**src/rtl/apb_master_arbiter_if.sv**
```systemverilog
// Bus bundle for apb_master_arbiter: two requester channels plus the shared APB master port.
// The master modport is the arbiter's view; the slave modport is the environment's view.
interface apb_master_arbiter_if #(
  parameter int NSLV = 5
);
  logic              req0_valid;
  logic              req0_ready;
  logic [31:0]       req0_addr;
  logic              req0_write;
  logic [31:0]       req0_wdata;
  logic              resp0_valid;
  logic [31:0]       resp0_rdata;
  logic              resp0_err;

  logic              req1_valid;
  logic              req1_ready;
  logic [31:0]       req1_addr;
  logic              req1_write;
  logic [31:0]       req1_wdata;
  logic              resp1_valid;
  logic [31:0]       resp1_rdata;
  logic              resp1_err;

  logic [31:0]       paddr;
  logic              pwrite;
  logic [31:0]       pwdata;
  logic [NSLV-1:0]   psel;
  logic              penable;
  logic [NSLV*32-1:0] prdata;
  logic [NSLV-1:0]   pready;

  modport master (
    input  req0_valid, req0_addr, req0_write, req0_wdata,
    output req0_ready, resp0_valid, resp0_rdata, resp0_err,
    input  req1_valid, req1_addr, req1_write, req1_wdata,
    output req1_ready, resp1_valid, resp1_rdata, resp1_err,
    output paddr, pwrite, pwdata, psel, penable,
    input  prdata, pready
  );

  modport slave (
    output req0_valid, req0_addr, req0_write, req0_wdata,
    input  req0_ready, resp0_valid, resp0_rdata, resp0_err,
    output req1_valid, req1_addr, req1_write, req1_wdata,
    input  req1_ready, resp1_valid, resp1_rdata, resp1_err,
    input  paddr, pwrite, pwdata, psel, penable,
    output prdata, pready
  );
endinterface

```
**src/rtl/apb_master_arbiter.sv**
```systemverilog
// Two-requester round-robin arbiter driving one APB master port with address decode to NSLV slaves.
// Optional ACCESS-phase timeout is enabled by defining APB_ARB_TIMEOUT_EN.
module apb_master_arbiter #(
  parameter logic [31:0] BASE_ADDR   = 32'h00A0_0000,
  parameter int          NSLV        = 5,
  parameter int          TIMEOUT_CYC = 16
) (
  input  logic                pclk,
  input  logic                preset,
  apb_master_arbiter_if.master bus
);

  // state    | meaning
  // S_IDLE   | no transfer; grant and latch a request
  // S_SETUP  | APB setup phase, psel high, penable low
  // S_ACCESS | APB access phase, wait for pready of selected slave
  // S_RESP   | one-cycle response pulse to the granted requester
  typedef enum logic [1:0] {S_IDLE, S_SETUP, S_ACCESS, S_RESP} state_e;

  if (NSLV < 1 || NSLV > 8 || TIMEOUT_CYC < 1) begin : g_cfg_check
    $error("apb_master_arbiter: unsupported NSLV or TIMEOUT_CYC");
  end

  state_e          state_q, state_d;
  logic            last_q, last_d;
  logic            gnt_q, gnt_d;
  logic [2:0]      idx_q, idx_d;
  logic [31:0]     paddr_q, paddr_d;
  logic            pwrite_q, pwrite_d;
  logic [31:0]     pwdata_q, pwdata_d;
  logic [NSLV-1:0] psel_q, psel_d;
  logic            penable_q, penable_d;
  logic [31:0]     rdata_q, rdata_d;
  logic            err_q, err_d;
  logic            resp0_valid_q, resp0_valid_d;
  logic            resp1_valid_q, resp1_valid_d;
`ifdef APB_ARB_TIMEOUT_EN
  localparam int CW = $clog2(TIMEOUT_CYC + 1);
  logic [CW-1:0]   cnt_q, cnt_d;
`endif

  logic            grant0, grant1;
  logic [31:0]     sel_addr, sel_wdata, off;
  logic            sel_write, dec_err;
  logic [2:0]      dec_idx;
  logic            sel_ready;
  logic [31:0]     sel_rdata;

  // Round robin: on contention the requester that did not win last time is granted.
  always_comb begin
    grant0 = 1'b0;
    grant1 = 1'b0;
    if (state_q == S_IDLE && !preset) begin
      if (bus.req0_valid && (!bus.req1_valid || last_q)) grant0 = 1'b1;
      else if (bus.req1_valid)                           grant1 = 1'b1;
    end
  end

  assign sel_addr  = grant1 ? bus.req1_addr  : bus.req0_addr;
  assign sel_write = grant1 ? bus.req1_write : bus.req0_write;
  assign sel_wdata = grant1 ? bus.req1_wdata : bus.req0_wdata;
  assign off       = sel_addr - BASE_ADDR;
  assign dec_err   = (sel_addr < BASE_ADDR) || (off >= (32'(NSLV) << 16));
  assign dec_idx   = off[18:16];

  always_comb begin
    sel_ready = 1'b0;
    sel_rdata = '0;
    for (int i = 0; i < NSLV; i++) begin
      if (idx_q == 3'(i)) begin
        sel_ready = bus.pready[i];
        sel_rdata = bus.prdata[i*32 +: 32];
      end
    end
  end

  always_comb begin
    state_d       = state_q;
    last_d        = last_q;
    gnt_d         = gnt_q;
    idx_d         = idx_q;
    paddr_d       = paddr_q;
    pwrite_d      = pwrite_q;
    pwdata_d      = pwdata_q;
    psel_d        = psel_q;
    penable_d     = penable_q;
    rdata_d       = rdata_q;
    err_d         = err_q;
    resp0_valid_d = 1'b0;
    resp1_valid_d = 1'b0;
`ifdef APB_ARB_TIMEOUT_EN
    cnt_d         = cnt_q;
`endif
    case (state_q)
      S_IDLE: begin
        psel_d    = '0;
        penable_d = 1'b0;
        if (grant0 || grant1) begin
          gnt_d  = grant1;
          last_d = grant1;
          if (dec_err) begin
            state_d       = S_RESP;
            rdata_d       = '0;
            err_d         = 1'b1;
            resp0_valid_d = grant0;
            resp1_valid_d = grant1;
          end else begin
            state_d  = S_SETUP;
            idx_d    = dec_idx;
            paddr_d  = sel_addr;
            pwrite_d = sel_write;
            pwdata_d = sel_wdata;
            psel_d   = {{(NSLV-1){1'b0}}, 1'b1} << dec_idx;
          end
        end
      end
      S_SETUP: begin
        state_d   = S_ACCESS;
        penable_d = 1'b1;
`ifdef APB_ARB_TIMEOUT_EN
        cnt_d     = '0;
`endif
      end
      S_ACCESS: begin
        if (sel_ready) begin
          state_d       = S_RESP;
          psel_d        = '0;
          penable_d     = 1'b0;
          rdata_d       = pwrite_q ? 32'h0 : sel_rdata;
          err_d         = 1'b0;
          resp0_valid_d = !gnt_q;
          resp1_valid_d = gnt_q;
        end
`ifdef APB_ARB_TIMEOUT_EN
        else if (cnt_q == CW'(TIMEOUT_CYC - 1)) begin
          state_d       = S_RESP;
          psel_d        = '0;
          penable_d     = 1'b0;
          rdata_d       = '0;
          err_d         = 1'b1;
          resp0_valid_d = !gnt_q;
          resp1_valid_d = gnt_q;
        end else begin
          cnt_d = cnt_q + 1'b1;
        end
`endif
      end
      S_RESP: begin
        state_d = S_IDLE;
      end
      default: state_d = S_IDLE;
    endcase
  end

  always_ff @(posedge pclk) begin
    if (preset) begin
      state_q       <= S_IDLE;
      last_q        <= 1'b1;
      gnt_q         <= 1'b0;
      idx_q         <= '0;
      paddr_q       <= '0;
      pwrite_q      <= 1'b0;
      pwdata_q      <= '0;
      psel_q        <= '0;
      penable_q     <= 1'b0;
      rdata_q       <= '0;
      err_q         <= 1'b0;
      resp0_valid_q <= 1'b0;
      resp1_valid_q <= 1'b0;
`ifdef APB_ARB_TIMEOUT_EN
      cnt_q         <= '0;
`endif
    end else begin
      state_q       <= state_d;
      last_q        <= last_d;
      gnt_q         <= gnt_d;
      idx_q         <= idx_d;
      paddr_q       <= paddr_d;
      pwrite_q      <= pwrite_d;
      pwdata_q      <= pwdata_d;
      psel_q        <= psel_d;
      penable_q     <= penable_d;
      rdata_q       <= rdata_d;
      err_q         <= err_d;
      resp0_valid_q <= resp0_valid_d;
      resp1_valid_q <= resp1_valid_d;
`ifdef APB_ARB_TIMEOUT_EN
      cnt_q         <= cnt_d;
`endif
    end
  end

  assign bus.req0_ready  = grant0;
  assign bus.req1_ready  = grant1;
  assign bus.resp0_valid = resp0_valid_q;
  assign bus.resp1_valid = resp1_valid_q;
  assign bus.resp0_rdata = resp0_valid_q ? rdata_q : 32'h0;
  assign bus.resp1_rdata = resp1_valid_q ? rdata_q : 32'h0;
  assign bus.resp0_err   = resp0_valid_q & err_q;
  assign bus.resp1_err   = resp1_valid_q & err_q;
  assign bus.paddr       = paddr_q;
  assign bus.pwrite      = pwrite_q;
  assign bus.pwdata      = pwdata_q;
  assign bus.psel        = psel_q;
  assign bus.penable     = penable_q;

endmodule
```
**src/flat_wrapper.sv**
```systemverilog
// flat-port wrapper written by rule: the top's interface ports become plain ports
module apb_master_arbiter_flat 
#(
  parameter logic [31:0] BASE_ADDR   = 32'h00A0_0000,
  parameter int          NSLV        = 5,
  parameter int          TIMEOUT_CYC = 16
)
  (pclk, preset, bus_req0_valid, bus_req0_addr, bus_req0_write, bus_req0_wdata, bus_req0_ready, bus_resp0_valid, bus_resp0_rdata, bus_resp0_err, bus_req1_valid, bus_req1_addr, bus_req1_write, bus_req1_wdata, bus_req1_ready, bus_resp1_valid, bus_resp1_rdata, bus_resp1_err, bus_paddr, bus_pwrite, bus_pwdata, bus_psel, bus_penable, bus_prdata, bus_pready);
  apb_master_arbiter_if #(.NSLV(NSLV)) bus_i ();
  input  logic pclk;
  input  logic preset;
  input wire logic [$bits(bus_i.req0_valid)-1:0] bus_req0_valid;
  input wire logic [$bits(bus_i.req0_addr)-1:0] bus_req0_addr;
  input wire logic [$bits(bus_i.req0_write)-1:0] bus_req0_write;
  input wire logic [$bits(bus_i.req0_wdata)-1:0] bus_req0_wdata;
  output wire logic [$bits(bus_i.req0_ready)-1:0] bus_req0_ready;
  output wire logic [$bits(bus_i.resp0_valid)-1:0] bus_resp0_valid;
  output wire logic [$bits(bus_i.resp0_rdata)-1:0] bus_resp0_rdata;
  output wire logic [$bits(bus_i.resp0_err)-1:0] bus_resp0_err;
  input wire logic [$bits(bus_i.req1_valid)-1:0] bus_req1_valid;
  input wire logic [$bits(bus_i.req1_addr)-1:0] bus_req1_addr;
  input wire logic [$bits(bus_i.req1_write)-1:0] bus_req1_write;
  input wire logic [$bits(bus_i.req1_wdata)-1:0] bus_req1_wdata;
  output wire logic [$bits(bus_i.req1_ready)-1:0] bus_req1_ready;
  output wire logic [$bits(bus_i.resp1_valid)-1:0] bus_resp1_valid;
  output wire logic [$bits(bus_i.resp1_rdata)-1:0] bus_resp1_rdata;
  output wire logic [$bits(bus_i.resp1_err)-1:0] bus_resp1_err;
  output wire logic [$bits(bus_i.paddr)-1:0] bus_paddr;
  output wire logic [$bits(bus_i.pwrite)-1:0] bus_pwrite;
  output wire logic [$bits(bus_i.pwdata)-1:0] bus_pwdata;
  output wire logic [$bits(bus_i.psel)-1:0] bus_psel;
  output wire logic [$bits(bus_i.penable)-1:0] bus_penable;
  input wire logic [$bits(bus_i.prdata)-1:0] bus_prdata;
  input wire logic [$bits(bus_i.pready)-1:0] bus_pready;
  assign bus_i.req0_valid = bus_req0_valid;
  assign bus_i.req0_addr = bus_req0_addr;
  assign bus_i.req0_write = bus_req0_write;
  assign bus_i.req0_wdata = bus_req0_wdata;
  assign bus_req0_ready = bus_i.req0_ready;
  assign bus_resp0_valid = bus_i.resp0_valid;
  assign bus_resp0_rdata = bus_i.resp0_rdata;
  assign bus_resp0_err = bus_i.resp0_err;
  assign bus_i.req1_valid = bus_req1_valid;
  assign bus_i.req1_addr = bus_req1_addr;
  assign bus_i.req1_write = bus_req1_write;
  assign bus_i.req1_wdata = bus_req1_wdata;
  assign bus_req1_ready = bus_i.req1_ready;
  assign bus_resp1_valid = bus_i.resp1_valid;
  assign bus_resp1_rdata = bus_i.resp1_rdata;
  assign bus_resp1_err = bus_i.resp1_err;
  assign bus_paddr = bus_i.paddr;
  assign bus_pwrite = bus_i.pwrite;
  assign bus_pwdata = bus_i.pwdata;
  assign bus_psel = bus_i.psel;
  assign bus_penable = bus_i.penable;
  assign bus_i.prdata = bus_prdata;
  assign bus_i.pready = bus_pready;
  apb_master_arbiter #(.BASE_ADDR(BASE_ADDR), .NSLV(NSLV), .TIMEOUT_CYC(TIMEOUT_CYC)) u_core (.pclk(pclk), .preset(preset), .bus(bus_i));
endmodule
```
**config.mk**
```make
export PLATFORM = asap7
export DESIGN_NAME = apb_master_arbiter_flat
export DESIGN_NICKNAME = d
export VERILOG_FILES = /design/src/rtl/apb_master_arbiter_if.sv /design/src/rtl/apb_master_arbiter.sv /design/src/flat_wrapper.sv
export SDC_FILE = /design/constraint.sdc
export NUM_CORES = 1
export LEC_CHECK = 0
export BUFFER_PORTS_ARGS = -buffer_cell BUFx4_ASAP7_75t_R
export CORE_ASPECT_RATIO = 0.9
export CORE_UTILIZATION = 42
export CORNER = BC
export DETAILED_ROUTE_END_ITERATION = 8
export GPL_TIMING_DRIVEN = 0
export PLACE_DENSITY = 0.78
export SETUP_SLACK_MARGIN = 10.0
export SLEW_MARGIN = 0
export SYNTH_ARGS = -nofsm -noshare
export SYNTH_HDL_FRONTEND = slang
export SYNTH_SLANG_ARGS = --single-unit
```
**constraint.sdc**
```tcl
# times in ps, capacitances in fF
create_clock -name pclk -period 221 [get_ports pclk]
set_input_delay 44.2 -clock pclk [delete_from_list [all_inputs] [get_ports pclk]]
set_output_delay 44.2 -clock pclk [all_outputs]
set_load 2 [all_outputs]
```
==> flow_metrics.env, run 1 <==
export IMPL_post_dp_hpwl_um=3080
export IMPL_status="complete, but fails checks"
export IMPL_min_period_ps=241
export IMPL_syn_nets=1164
export IMPL_rsz0062_at_grt="yes"
export IMPL_combPwrFrac=0.344
export IMPL_seqPwrFrac=0.397
export IMPL_tns_ps=-1411
export IMPL_clock_sinks=110
export IMPL_avgSynthCellArea_um2=0.117
export IMPL_drc_errors=0
export IMPL_clockBufferDepth=2
export IMPL_grt_max_degree=22
export IMPL_die_w_um=18.3
export IMPL_gr_total_overflow=0
export IMPL_grt_usage=0.142
export IMPL_max_slew_worst_pin_slew_ps=53.7
export IMPL_p_leak_nw=119
export IMPL_arrival_ps=286
export IMPL_stdcell_count=1468
export IMPL_io_pins=440
export IMPL_ys_ff_latch=110
export IMPL_syn_to_final_growth_pct=61.3
export IMPL_synth_cells=865
export IMPL_end_kind="register"
export IMPL_async_reset_ff_frac=0
export IMPL_maxSlewHeadroom=0.832
export IMPL_slew_viol_final=0
export IMPL_numCtsBuffers=9
export IMPL_max_freq_mhz=4150
export IMPL_nets=1654
export IMPL_m3WireLength_um=1510
export IMPL_synth_area_leader_cell="DFFHQNx1"
export IMPL_synth_top_area_share=0.318
export IMPL_clk_pin_slew_ps=28
export IMPL_peakVddDrop_mv=7.38
export IMPL_htree_num_levels=3
export IMPL_finalClockSkew_ps=5.02
export IMPL_failed_checks="negative setup slack"
export IMPL_switching_share=0.299
export IMPL_cp_start_kind="register"
export IMPL_fin_ws_ps=-20.1
export IMPL_place_gp_congestion=0.625
export IMPL_clk_latency_ps=53
export IMPL_intPower_mw=1.43
export IMPL_fin_crit_sh=1.09
export IMPL_cts_tree="built"
export IMPL_yosysWarnings=1
export IMPL_drv_cap=0
export IMPL_clkPwrFrac=0.258
export IMPL_path_max_fanout=7
export IMPL_highest_layer="M5"
export IMPL_fp_dieArea_um2=306
export IMPL_core_um2=238
export IMPL_drive_gt1_frac=0.560
export IMPL_place_inst=1411
export IMPL_ys_seq_area_frac=0.318
export IMPL_diodes=0
export IMPL_netlist_cell_type_count=28
export IMPL_ys_flop_type="DFFHQNx1"
export IMPL_synthTopCellsByArea="DFFHQNx1, AO21x1, NOR2x1, AND3x1, OA211x2"
export IMPL_hp_class="input pin to register"
export IMPL_vias=10500
export IMPL_port_buffers=438
export IMPL_synthesis_area_um2=101
export IMPL_wirelength_um=3770
export IMPL_drt_pass1_iter_count=4
export IMPL_avgViaCountPerCell=7.12
export IMPL_final_hold_viol_count=0
export IMPL_drtAntennaViolNets=0
export IMPL_grt_pass1_wl_um=5460
export IMPL_yosysMostFrequentCell="AO21x1"
export IMPL_initial_utilization=0.424
export IMPL_synth_common_cells="AO21x1, DFFHQNx1, NOR2x1"
export IMPL_wl_m4_um=530
export IMPL_wl_per_cell_um=2.57
export IMPL_power_switching_mw=0.613
export IMPL_drt_m2_wl_um=1300
export IMPL_path_class="register to register"
export IMPL_power_density_nw_per_um2=12600
export IMPL_required_ps=265
export IMPL_fp_dieH_um=16.7
export IMPL_cts_root_buf="BUFx4"
export IMPL_final_setup_viol_count=93
export IMPL_drtIter0Drc=258
export IMPL_fp_row_count=54
export IMPL_grt_pass1_vias=9967
-- state kept, by name, summed over array words and instances, names as in the netlist --
register and count:
u_core.last_q 1, u_core.err_q 1, u_core.bus.penable 1, u_core.bus.paddr 32, u_core.bus.resp1_valid 1, u_core.rdata_q 32, u_core.gnt_q 1, u_core.bus.pwrite 1
u_core.bus.pwdata 32, u_core.bus.resp0_valid 1, u_core.bus.psel 5, u_core.state_q 2
-- power by group through the flow --
| stage | Combinational (mW) | Clock, mW | Sequential, mW |
|---|---|---|---|
| finish | 0.705 | 0.529 | 0.814 |
| global route | 0.727 | 0.547 | 0.815 |
| CTS | 0.642 | 0.527 | 0.810 |
| detailed placement | 0.579 | 0 | 0.842 |
| global placement | 0.576 | 0 | 0.842 |
| floorplan | 0.335 | 0 | 0.838 |
-- worst max-delay path: stages (launching register included) --
cell and delay [ps]:
DFFHQNx1 46, AND2x4 18, AND3x4 22, BUFx6f 15, AND3x1 20, OAI22x1 11, OR3x2 30, BUFx6f 20
BUFx12f 18, NAND2x2 7, OA211x2 20
-- metrics by stage --
step           setup WS [ps]  hold slack, ps  power [mW]  area (µm²)   util
3_5_place_dp           -29.1            35.3        1.42         149  0.626
5_1_grt                -25.0            9.88        2.09         163  0.684
3_3_place_gp           -28.8            35.2        1.42         149  0.626
6_report               -20.1            13.2        2.05         163  0.684
2_1_floorplan          -12.5            34.3        1.17         101      -
4_1_cts                -13.5            11.5        1.98         157  0.660
-- what timing repair did --
item                       4_1_cts  5_1_grt
hold buffers                     0        0
setup endpoints to repair      166      166
gates cloned                     4        8
gates resized for setup         82      120
pin swaps                       30       28
setup buffers                   18       11
-- logic make-up after synthesis --
kind of cell	after synthesis	share of synthesized area
compound gates	267	0.298
buf+inv	165	0.100
flops	110	0.318
simple gates	323	0.284
-- path summary, 6_finish.rpt --
kind                                          from                    to  slack [ps]  cells past startpoint
worst max register to register   u_core.state_q[1]  u_core.bus.pwdata[8]         -20                     10
worst max-delay path             u_core.state_q[1]  u_core.bus.pwdata[8]         -20                     10
worst min register to register  u_core.bus.psel[4]    u_core.bus.psel[4]          37                      1
worst min-delay path                        preset     u_core.rdata_q[0]          13                      3
-- routing by layer --
layer | global-route usage | up-vias
M1 | - | 4000
M2 | 0.314 | 5151
M3 | 0.229 | 948
M4 | 0.0697 | 354
M5 | 0.0960 | 0
M6 | 0 | 0
M7 | 0 | -
-- final cells by class --
class / count / area [µm²]
flip-flops and latches: 110 / 32.1
inverters: 82 / 3.70
repair buffers: 479 / 50.7
clock inverters: 5 / 1.52
clock buffers: 11 / 1.59
well taps: 108 / 3.15
plain buffers: 83 / 9.33
fillers: 1269 / 75.0
multi-input cells: 590 / 60.6
-- placed cells by master, fill, tap and decap left out, drive strengths merged, types with 4 or more instances in the layout --
master   Yosys  final
NOR2       106    106
OR4          4      4
AO222       32     32
AND2        43     43
BUF         83    573
AND3       102    102
DFFHQN     110    110
CKINVDC      0      4
AO21       121    121
NAND2       57     57
OAI21        4      4
INV         82     83
OA211       57     57
OAI22        6      6
OR2          4      4
OA21         6      6
AO22        34     34
(Power assumes the default switching activity.)
==> run 2: changes to the inputs <==
CORE_UTILIZATION = 45   (was 42)
PLACE_DENSITY = 0.8   (was 0.78)
clock period = 280 ps   (was 221 ps; I/O delays follow)
==> run 2 against run 1 <==
The run now ends clean. Via count decreased by 2.2%. Non-clock buffer count fell by 34. Combinational power fell by 33%. Die area down 5.9%. Register-to-register slack improved by 47 ps. Cell area down 6.2%. Final cell count down 2.6%. First-iteration DRC count shrank 7.8%. Clock power shrank 25%. Critical path depth decreased by 3. Sequential share of layout area increased by 1.3 points. Setup slack improved by 38 ps. Critical endpoint is now bus_req1_ready. Highest routed layer unchanged.
==> flow_metrics.env, run 2 (synthesis gave the netlist of run 1 again) <==
export IMPL_avgViaCountPerCell=7.15
export IMPL_intPower_mw=1.05
export IMPL_finalClockSkew_ps=4.38
export IMPL_wl_m4_um=568
export IMPL_drtIter0Drc=238
export IMPL_rsz0062_at_grt="no"
export IMPL_wl_per_cell_um=2.56
export IMPL_final_hold_viol_count=0
export IMPL_grt_usage=0.150
export IMPL_max_slew_worst_pin_slew_ps=48.8
export IMPL_drv_cap=0
export IMPL_diodes=0
export IMPL_fin_ws_ps=17.8
export IMPL_max_freq_mhz=3810
export IMPL_htree_num_levels=3
export IMPL_hold_path_depth=3
export IMPL_r2r_slack_ps=27
export IMPL_die_w_um=17.8
export IMPL_hp_class="input pin to register"
export IMPL_slew_viol_final=0
export IMPL_required_ps=224
export IMPL_switching_share=0.307
export IMPL_cp_start_kind="register"
export IMPL_io_pins=440
export IMPL_critPathBufInv=4
export IMPL_fin_crit_sh=0.936
export IMPL_clk_pin_slew_ps=26
export IMPL_hold_path_endpoint="u_core.rdata_q[30]"
export IMPL_drt_m2_wl_um=1250
export IMPL_clockBufferDepth=2
export IMPL_path_max_fanout=10
export IMPL_pre_cts_slack_ps=1.48
export IMPL_cp_slowest_cell="DFFHQNx2"
export IMPL_layout_commonest_cell="BUFx4"
export IMPL_r2r_end="u_core.rdata_q[13]"
export IMPL_worst_hold_startpoint="preset"
export IMPL_p_leak_nw=103
export IMPL_post_dp_hpwl_um=3110
export IMPL_numCtsBuffers=9
export IMPL_power_switching_mw=0.463
export IMPL_fp_dieArea_um2=288
export IMPL_drc_errors=0
export IMPL_m3WireLength_um=1410
export IMPL_drive_gt1_frac=0.523
export IMPL_r2r_start="u_core.bus.paddr[16]"
export IMPL_grt_max_degree=22
export IMPL_cpMostUsedCell="BUFx6f"
export IMPL_grt_pass1_wl_um=5400
export IMPL_vias=10200
export IMPL_ctsHoldBuffers=0
export IMPL_combPwrFrac=0.314
export IMPL_min_period_ps=262
export IMPL_place_gp_congestion=0.649
export IMPL_clk_latency_ps=53
export IMPL_arrival_ps=206
export IMPL_port_buffers=438
export IMPL_worst_path_stages=7
export IMPL_cts_tree="built"
export IMPL_path_class="register to output port"
export IMPL_peakVddDrop_mv=5.07
export IMPL_nets=1620
export IMPL_initial_utilization=0.457
export IMPL_final_setup_viol_count=0
export IMPL_rr_worst_depth=8
export IMPL_cp_cell_sequence="AND2x4 > AND3x4 > NAND2x2 > BUFx6f > BUFx6f > INVx1 > BUFx4"
export IMPL_cts_root_buf="BUFx4"
export IMPL_wirelength_um=3660
export IMPL_fp_row_count=52
export IMPL_seqPwrFrac=0.424
export IMPL_status="completed"
export IMPL_slowest_delay_ps=47
export IMPL_end_kind="output port"
export IMPL_maxSlewHeadroom=0.848
export IMPL_tns_ps=0
export IMPL_drt_pass1_iter_count=4
export IMPL_power_density_nw_per_um2=9900
export IMPL_crit_family="buffers and inverters"
export IMPL_drtAntennaViolNets=0
export IMPL_gr_total_overflow=0
export IMPL_fp_dieH_um=16.2
export IMPL_clock_sinks=110
export IMPL_grt_pass1_vias=9845
export IMPL_syn_to_final_growth_pct=51.3
export IMPL_final_cell_mix="BUFx4, AO21x1, DFFHQNx1"
export IMPL_core_um2=221
export IMPL_clkPwrFrac=0.262
==> run 2: cell types whose count changed in the layout (fill, tap and decap cells not counted), moves of 2 or more <==
cell     before  now
BUFx12f      16    0
BUFx2        50   71
BUFx3        36   11
BUFx4       399  447
BUFx4f       32    0
BUFx6f       38    8
INVx1        78   80
INVx5         0    2
NAND2x1      41   55
NAND2x2      16    2
NOR2x1       90  105
NOR2x2       16    1
==> run 2: what timing repair did <==
action                                  CTS  global route
pin swaps                                 1             4
gates resized for setup                  12             2
gates cloned                              0             0
endpoints found under the setup margin    1             1
setup buffers                             3             4
==> run 2: area by class of cell <==
class                      count  area, µm²
clock inverter                 6       1.57
tap                          104       3.03
clock buffer                  10       1.36
multi-input combinational    590       58.9
inverter                      82       3.63
sequential                   110       32.1
buffer                        83       6.69
fill                        1277       68.0
timing repair buffer         445       45.3
==> run 2: through the flow <==
| stage | util | cell area (µm²) | hold slack, ps | cells | power [mW] |
|---|---|---|---|---|---|
| after floorplan | - | 101 | 34.3 | 865 | 0.924 |
| after global placement | 0.674 | 149 | 35.2 | 1407 | 1.12 |
| after detailed placement | 0.674 | 149 | 35.6 | 1407 | 1.12 |
| after CTS | 0.689 | 152 | 22.9 | 1426 | 1.50 |
| after global routing | 0.692 | 153 | 22.8 | 1430 | 1.54 |
| final | 0.692 | 153 | 24.0 | 1430 | 1.51 |
==> run 2: power groups by stage <==
stage / clock, mW / sequential (mW) / combinational, mW
6_report: 0.396 / 0.640 / 0.474
5_1_grt: 0.413 / 0.641 / 0.490
4_1_cts: 0.396 / 0.639 / 0.467
3_5_place_dp: 0 / 0.666 / 0.456
3_3_place_gp: 0 / 0.665 / 0.452
2_1_floorplan: 0 / 0.662 / 0.262
==> run 2: worst register-to-register path: cells and delay by family (launching register included) <==
kind	cells	stage delay, ps
compound gates	4	84
buf+inv	2	51
flops	1	57
simple gates	2	53
==> run 2: worst max-delay path by stage <==
stage,from,end,slack [ps]
final,u_core.state_q[0],bus_req1_ready,18
after global routing,u_core.state_q[0],bus_req1_ready,10
after CTS,u_core.state_q[0],bus_req1_ready,10
after detailed placement,bus_req0_valid,bus_req1_ready,1
after global placement,bus_req0_valid,bus_req1_ready,4
after floorplan,preset,u_core.bus.pwrite,35
==> run 2: per-layer routing <==
metal,vias to the layer above,share of wire,GRT usage
M7,-,0,0
M6,0,0,0
M5,0,0.12,0.102
M4,336,0.16,0.0920
M3,877,0.38,0.240
M2,5077,0.34,0.315
M1,3932,-,-
==> run 3: changes to the inputs <==
==> constraint.sdc (replaced) <==
# times in ps, capacitances in fF
create_clock -name pclk -period 280 [get_ports pclk]
set_input_delay 28 -clock pclk [delete_from_list [all_inputs] [get_ports pclk]]
set_output_delay 28 -clock pclk [all_outputs]
set_load 2 [all_outputs]
==> run 3 against run 2 <==
Die area did not move. Final cell count shrank 0.14%. Flip-flop and latch count stayed put. Clock skew is 0.10 ps higher. Register-to-register slack hardly changed. Highest routed layer unchanged. Largest power group unchanged. Critical path depth increased by 1. Setup slack improved by 3.1 ps.
==> flow_metrics.env, run 3 (synthesis gave the netlist of run 1 again) <==
export IMPL_drtAntennaViolNets=0
export IMPL_vias=10300
export IMPL_finalClockSkew_ps=4.48
export IMPL_place_area_um2=149
export IMPL_gr_total_overflow=0
export IMPL_cts_root_buf="BUFx4"
export IMPL_tns_ps=0
export IMPL_r2r_start="u_core.bus.paddr[16]"
export IMPL_grt_pass1_vias=9840
export IMPL_syn_to_final_growth_pct=50.8
export IMPL_place_gp_congestion=0.649
export IMPL_clk_pin_slew_ps=28
export IMPL_end_kind="output port"
export IMPL_max_slew_worst_pin_slew_ps=49.7
export IMPL_arrival_ps=231
export IMPL_cp_start_kind="register"
export IMPL_fp_dieH_um=16.2
export IMPL_htree_num_levels=3
export IMPL_final_hold_viol_count=0
export IMPL_wirelength_um=3670
export IMPL_post_dp_hpwl_um=3110
export IMPL_min_period_ps=259
export IMPL_r2r_end="u_core.rdata_q[13]"
export IMPL_cp_slowest_cell="DFFHQNx1"
export IMPL_initial_utilization=0.457
export IMPL_hold_path_endpoint="u_core.bus.psel[4]"
export IMPL_path_max_fanout=10
export IMPL_crit_family="buffers and inverters"
export IMPL_drt_pass1_iter_count=4
export IMPL_worst_hold_startpoint="bus_req1_addr[18]"
export IMPL_layout_commonest_cell="BUFx4"
export IMPL_hp_class="input pin to register"
export IMPL_clock_sinks=110
export IMPL_peakVddDrop_mv=5.07
export IMPL_wl_per_cell_um=2.57
export IMPL_clk_latency_ps=53
export IMPL_status="completed"
export IMPL_drtIter0Drc=264
export IMPL_nFillCells=1281
export IMPL_p_leak_nw=102
export IMPL_cp_cell_sequence="INVx1 > NAND2x1 > BUFx4f > NAND2x2 > BUFx4f > BUFx4f > INVx1 > BUFx4"
export IMPL_maxSlewHeadroom=0.845
export IMPL_r2r_slack_ps=27
export IMPL_avgViaCountPerCell=7.20
export IMPL_final_cell_mix="BUFx4, AO21x1, DFFHQNx1"
export IMPL_worstSetupStartpoint="u_core.last_q"
export IMPL_io_pins=440
export IMPL_power_mw=1.50
export IMPL_grt_max_degree=22
export IMPL_diodes=0
export IMPL_final_area_um2=152
export IMPL_drv_cap=0
export IMPL_core_um2=221
export IMPL_slew_viol_final=0
export IMPL_slowest_delay_ps=43
export IMPL_fp_dieArea_um2=288
export IMPL_cpMostUsedCell="BUFx4f"
export IMPL_clockBufferDepth=2
export IMPL_cts_tree="built"
export IMPL_fin_crit_sh=0.925
export IMPL_final_setup_viol_count=0
export IMPL_nets=1618
export IMPL_port_buffers=438
export IMPL_power_density_nw_per_um2=9890
export IMPL_grt_usage=0.149
export IMPL_path_class="register to output port"
export IMPL_hold_path_depth=4
export IMPL_rsz0062_at_grt="no"
export IMPL_critPathBufInv=6
export IMPL_drc_errors=0
export IMPL_rr_worst_depth=8
export IMPL_grt_pass1_wl_um=5400
export IMPL_numCtsBuffers=9
export IMPL_required_ps=252
export IMPL_max_freq_mhz=3860
export IMPL_die_w_um=17.8
export IMPL_fp_row_count=52
export IMPL_drive_gt1_frac=0.521
-- run 3: cell count changes in the layout (fill, tap and decap cells not counted), moves of 3 or more --
cell and change:
BUFx3 -5, BUFx2 +3, BUFx4f +3, BUFx6f -3
-- run 3: stage by stage --
stage | hold slack [ps] | utilization | setup slack (ps) | std cells
after floorplan | 34.3 | - | 46.5 | 865
after global placement | 35.2 | 0.674 | 29.1 | 1407
after detailed placement | 35.6 | 0.674 | 27.7 | 1407
after CTS | 4.03 | 0.689 | 10.4 | 1427
after global routing | 3.46 | 0.690 | 11.8 | 1428
final | 6.51 | 0.690 | 20.9 | 1428
-- run 3: layout make-up --
cell class / instances / area, µm² / area share
clock buffer: 10 / 1.36 / 0.00891
multi-input combinational: 590 / 58.8 / 0.386
buffer: 83 / 6.60 / 0.0434
tap: 104 / 3.03 / 0.0199
timing repair buffer: 443 / 45.1 / 0.296
clock inverter: 6 / 1.57 / 0.0103
inverter: 82 / 3.62 / 0.0238
sequential: 110 / 32.1 / 0.211
-- run 3: worst max path at each step --
stage	end	slack (ps)	cells past startpoint
after floorplan	u_core.bus.pwrite	46	10
after global placement	u_core.rdata_q[14]	29	9
after detailed placement	u_core.rdata_q[13]	28	9
after CTS	bus_req1_ready	10	7
after global routing	bus_req1_ready	12	8
final	bus_req1_ready	21	8
-- run 3: worst register-to-register path, delay by kind of cell (launching register included) --
family,cells,stage delay [ps]
AO/OA/AOI/OAI,4,83
flip-flops,1,58
AND/OR/NAND/NOR,2,53
buffers and inverters,2,51
-- run 3: timing repair --
item / 4_1_cts / 5_1_grt
setup buffers: 1 / 1
setup endpoints to repair: 1 / 1
pin swaps: 0 / 0
resized for setup: 5 / 3
endpoints found under the hold margin: 5 / 0
hold buffers: 3 / 0
-- run 3: metal layers --
| metal | wire length [µm] | GRT usage | vias to the layer above |
|---|---|---|---|
| M7 | 0 | 0 | - |
| M6 | 0 | 0 | 0 |
| M5 | 434 | 0.102 | 0 |
| M4 | 575 | 0.0899 | 342 |
| M3 | 1410 | 0.240 | 910 |
| M2 | 1250 | 0.317 | 5096 |
| M1 | - | - | 3928 |
-- run 3: where the power goes --
part / switching, mW / total [mW] / internal (mW)
Sequential: 0.0209 / 0.640 / 0.619
Combinational: 0.197 / 0.467 / 0.270
Clock: 0.245 / 0.397 / 0.153
Total: 0.463 / 1.50 / 1.04
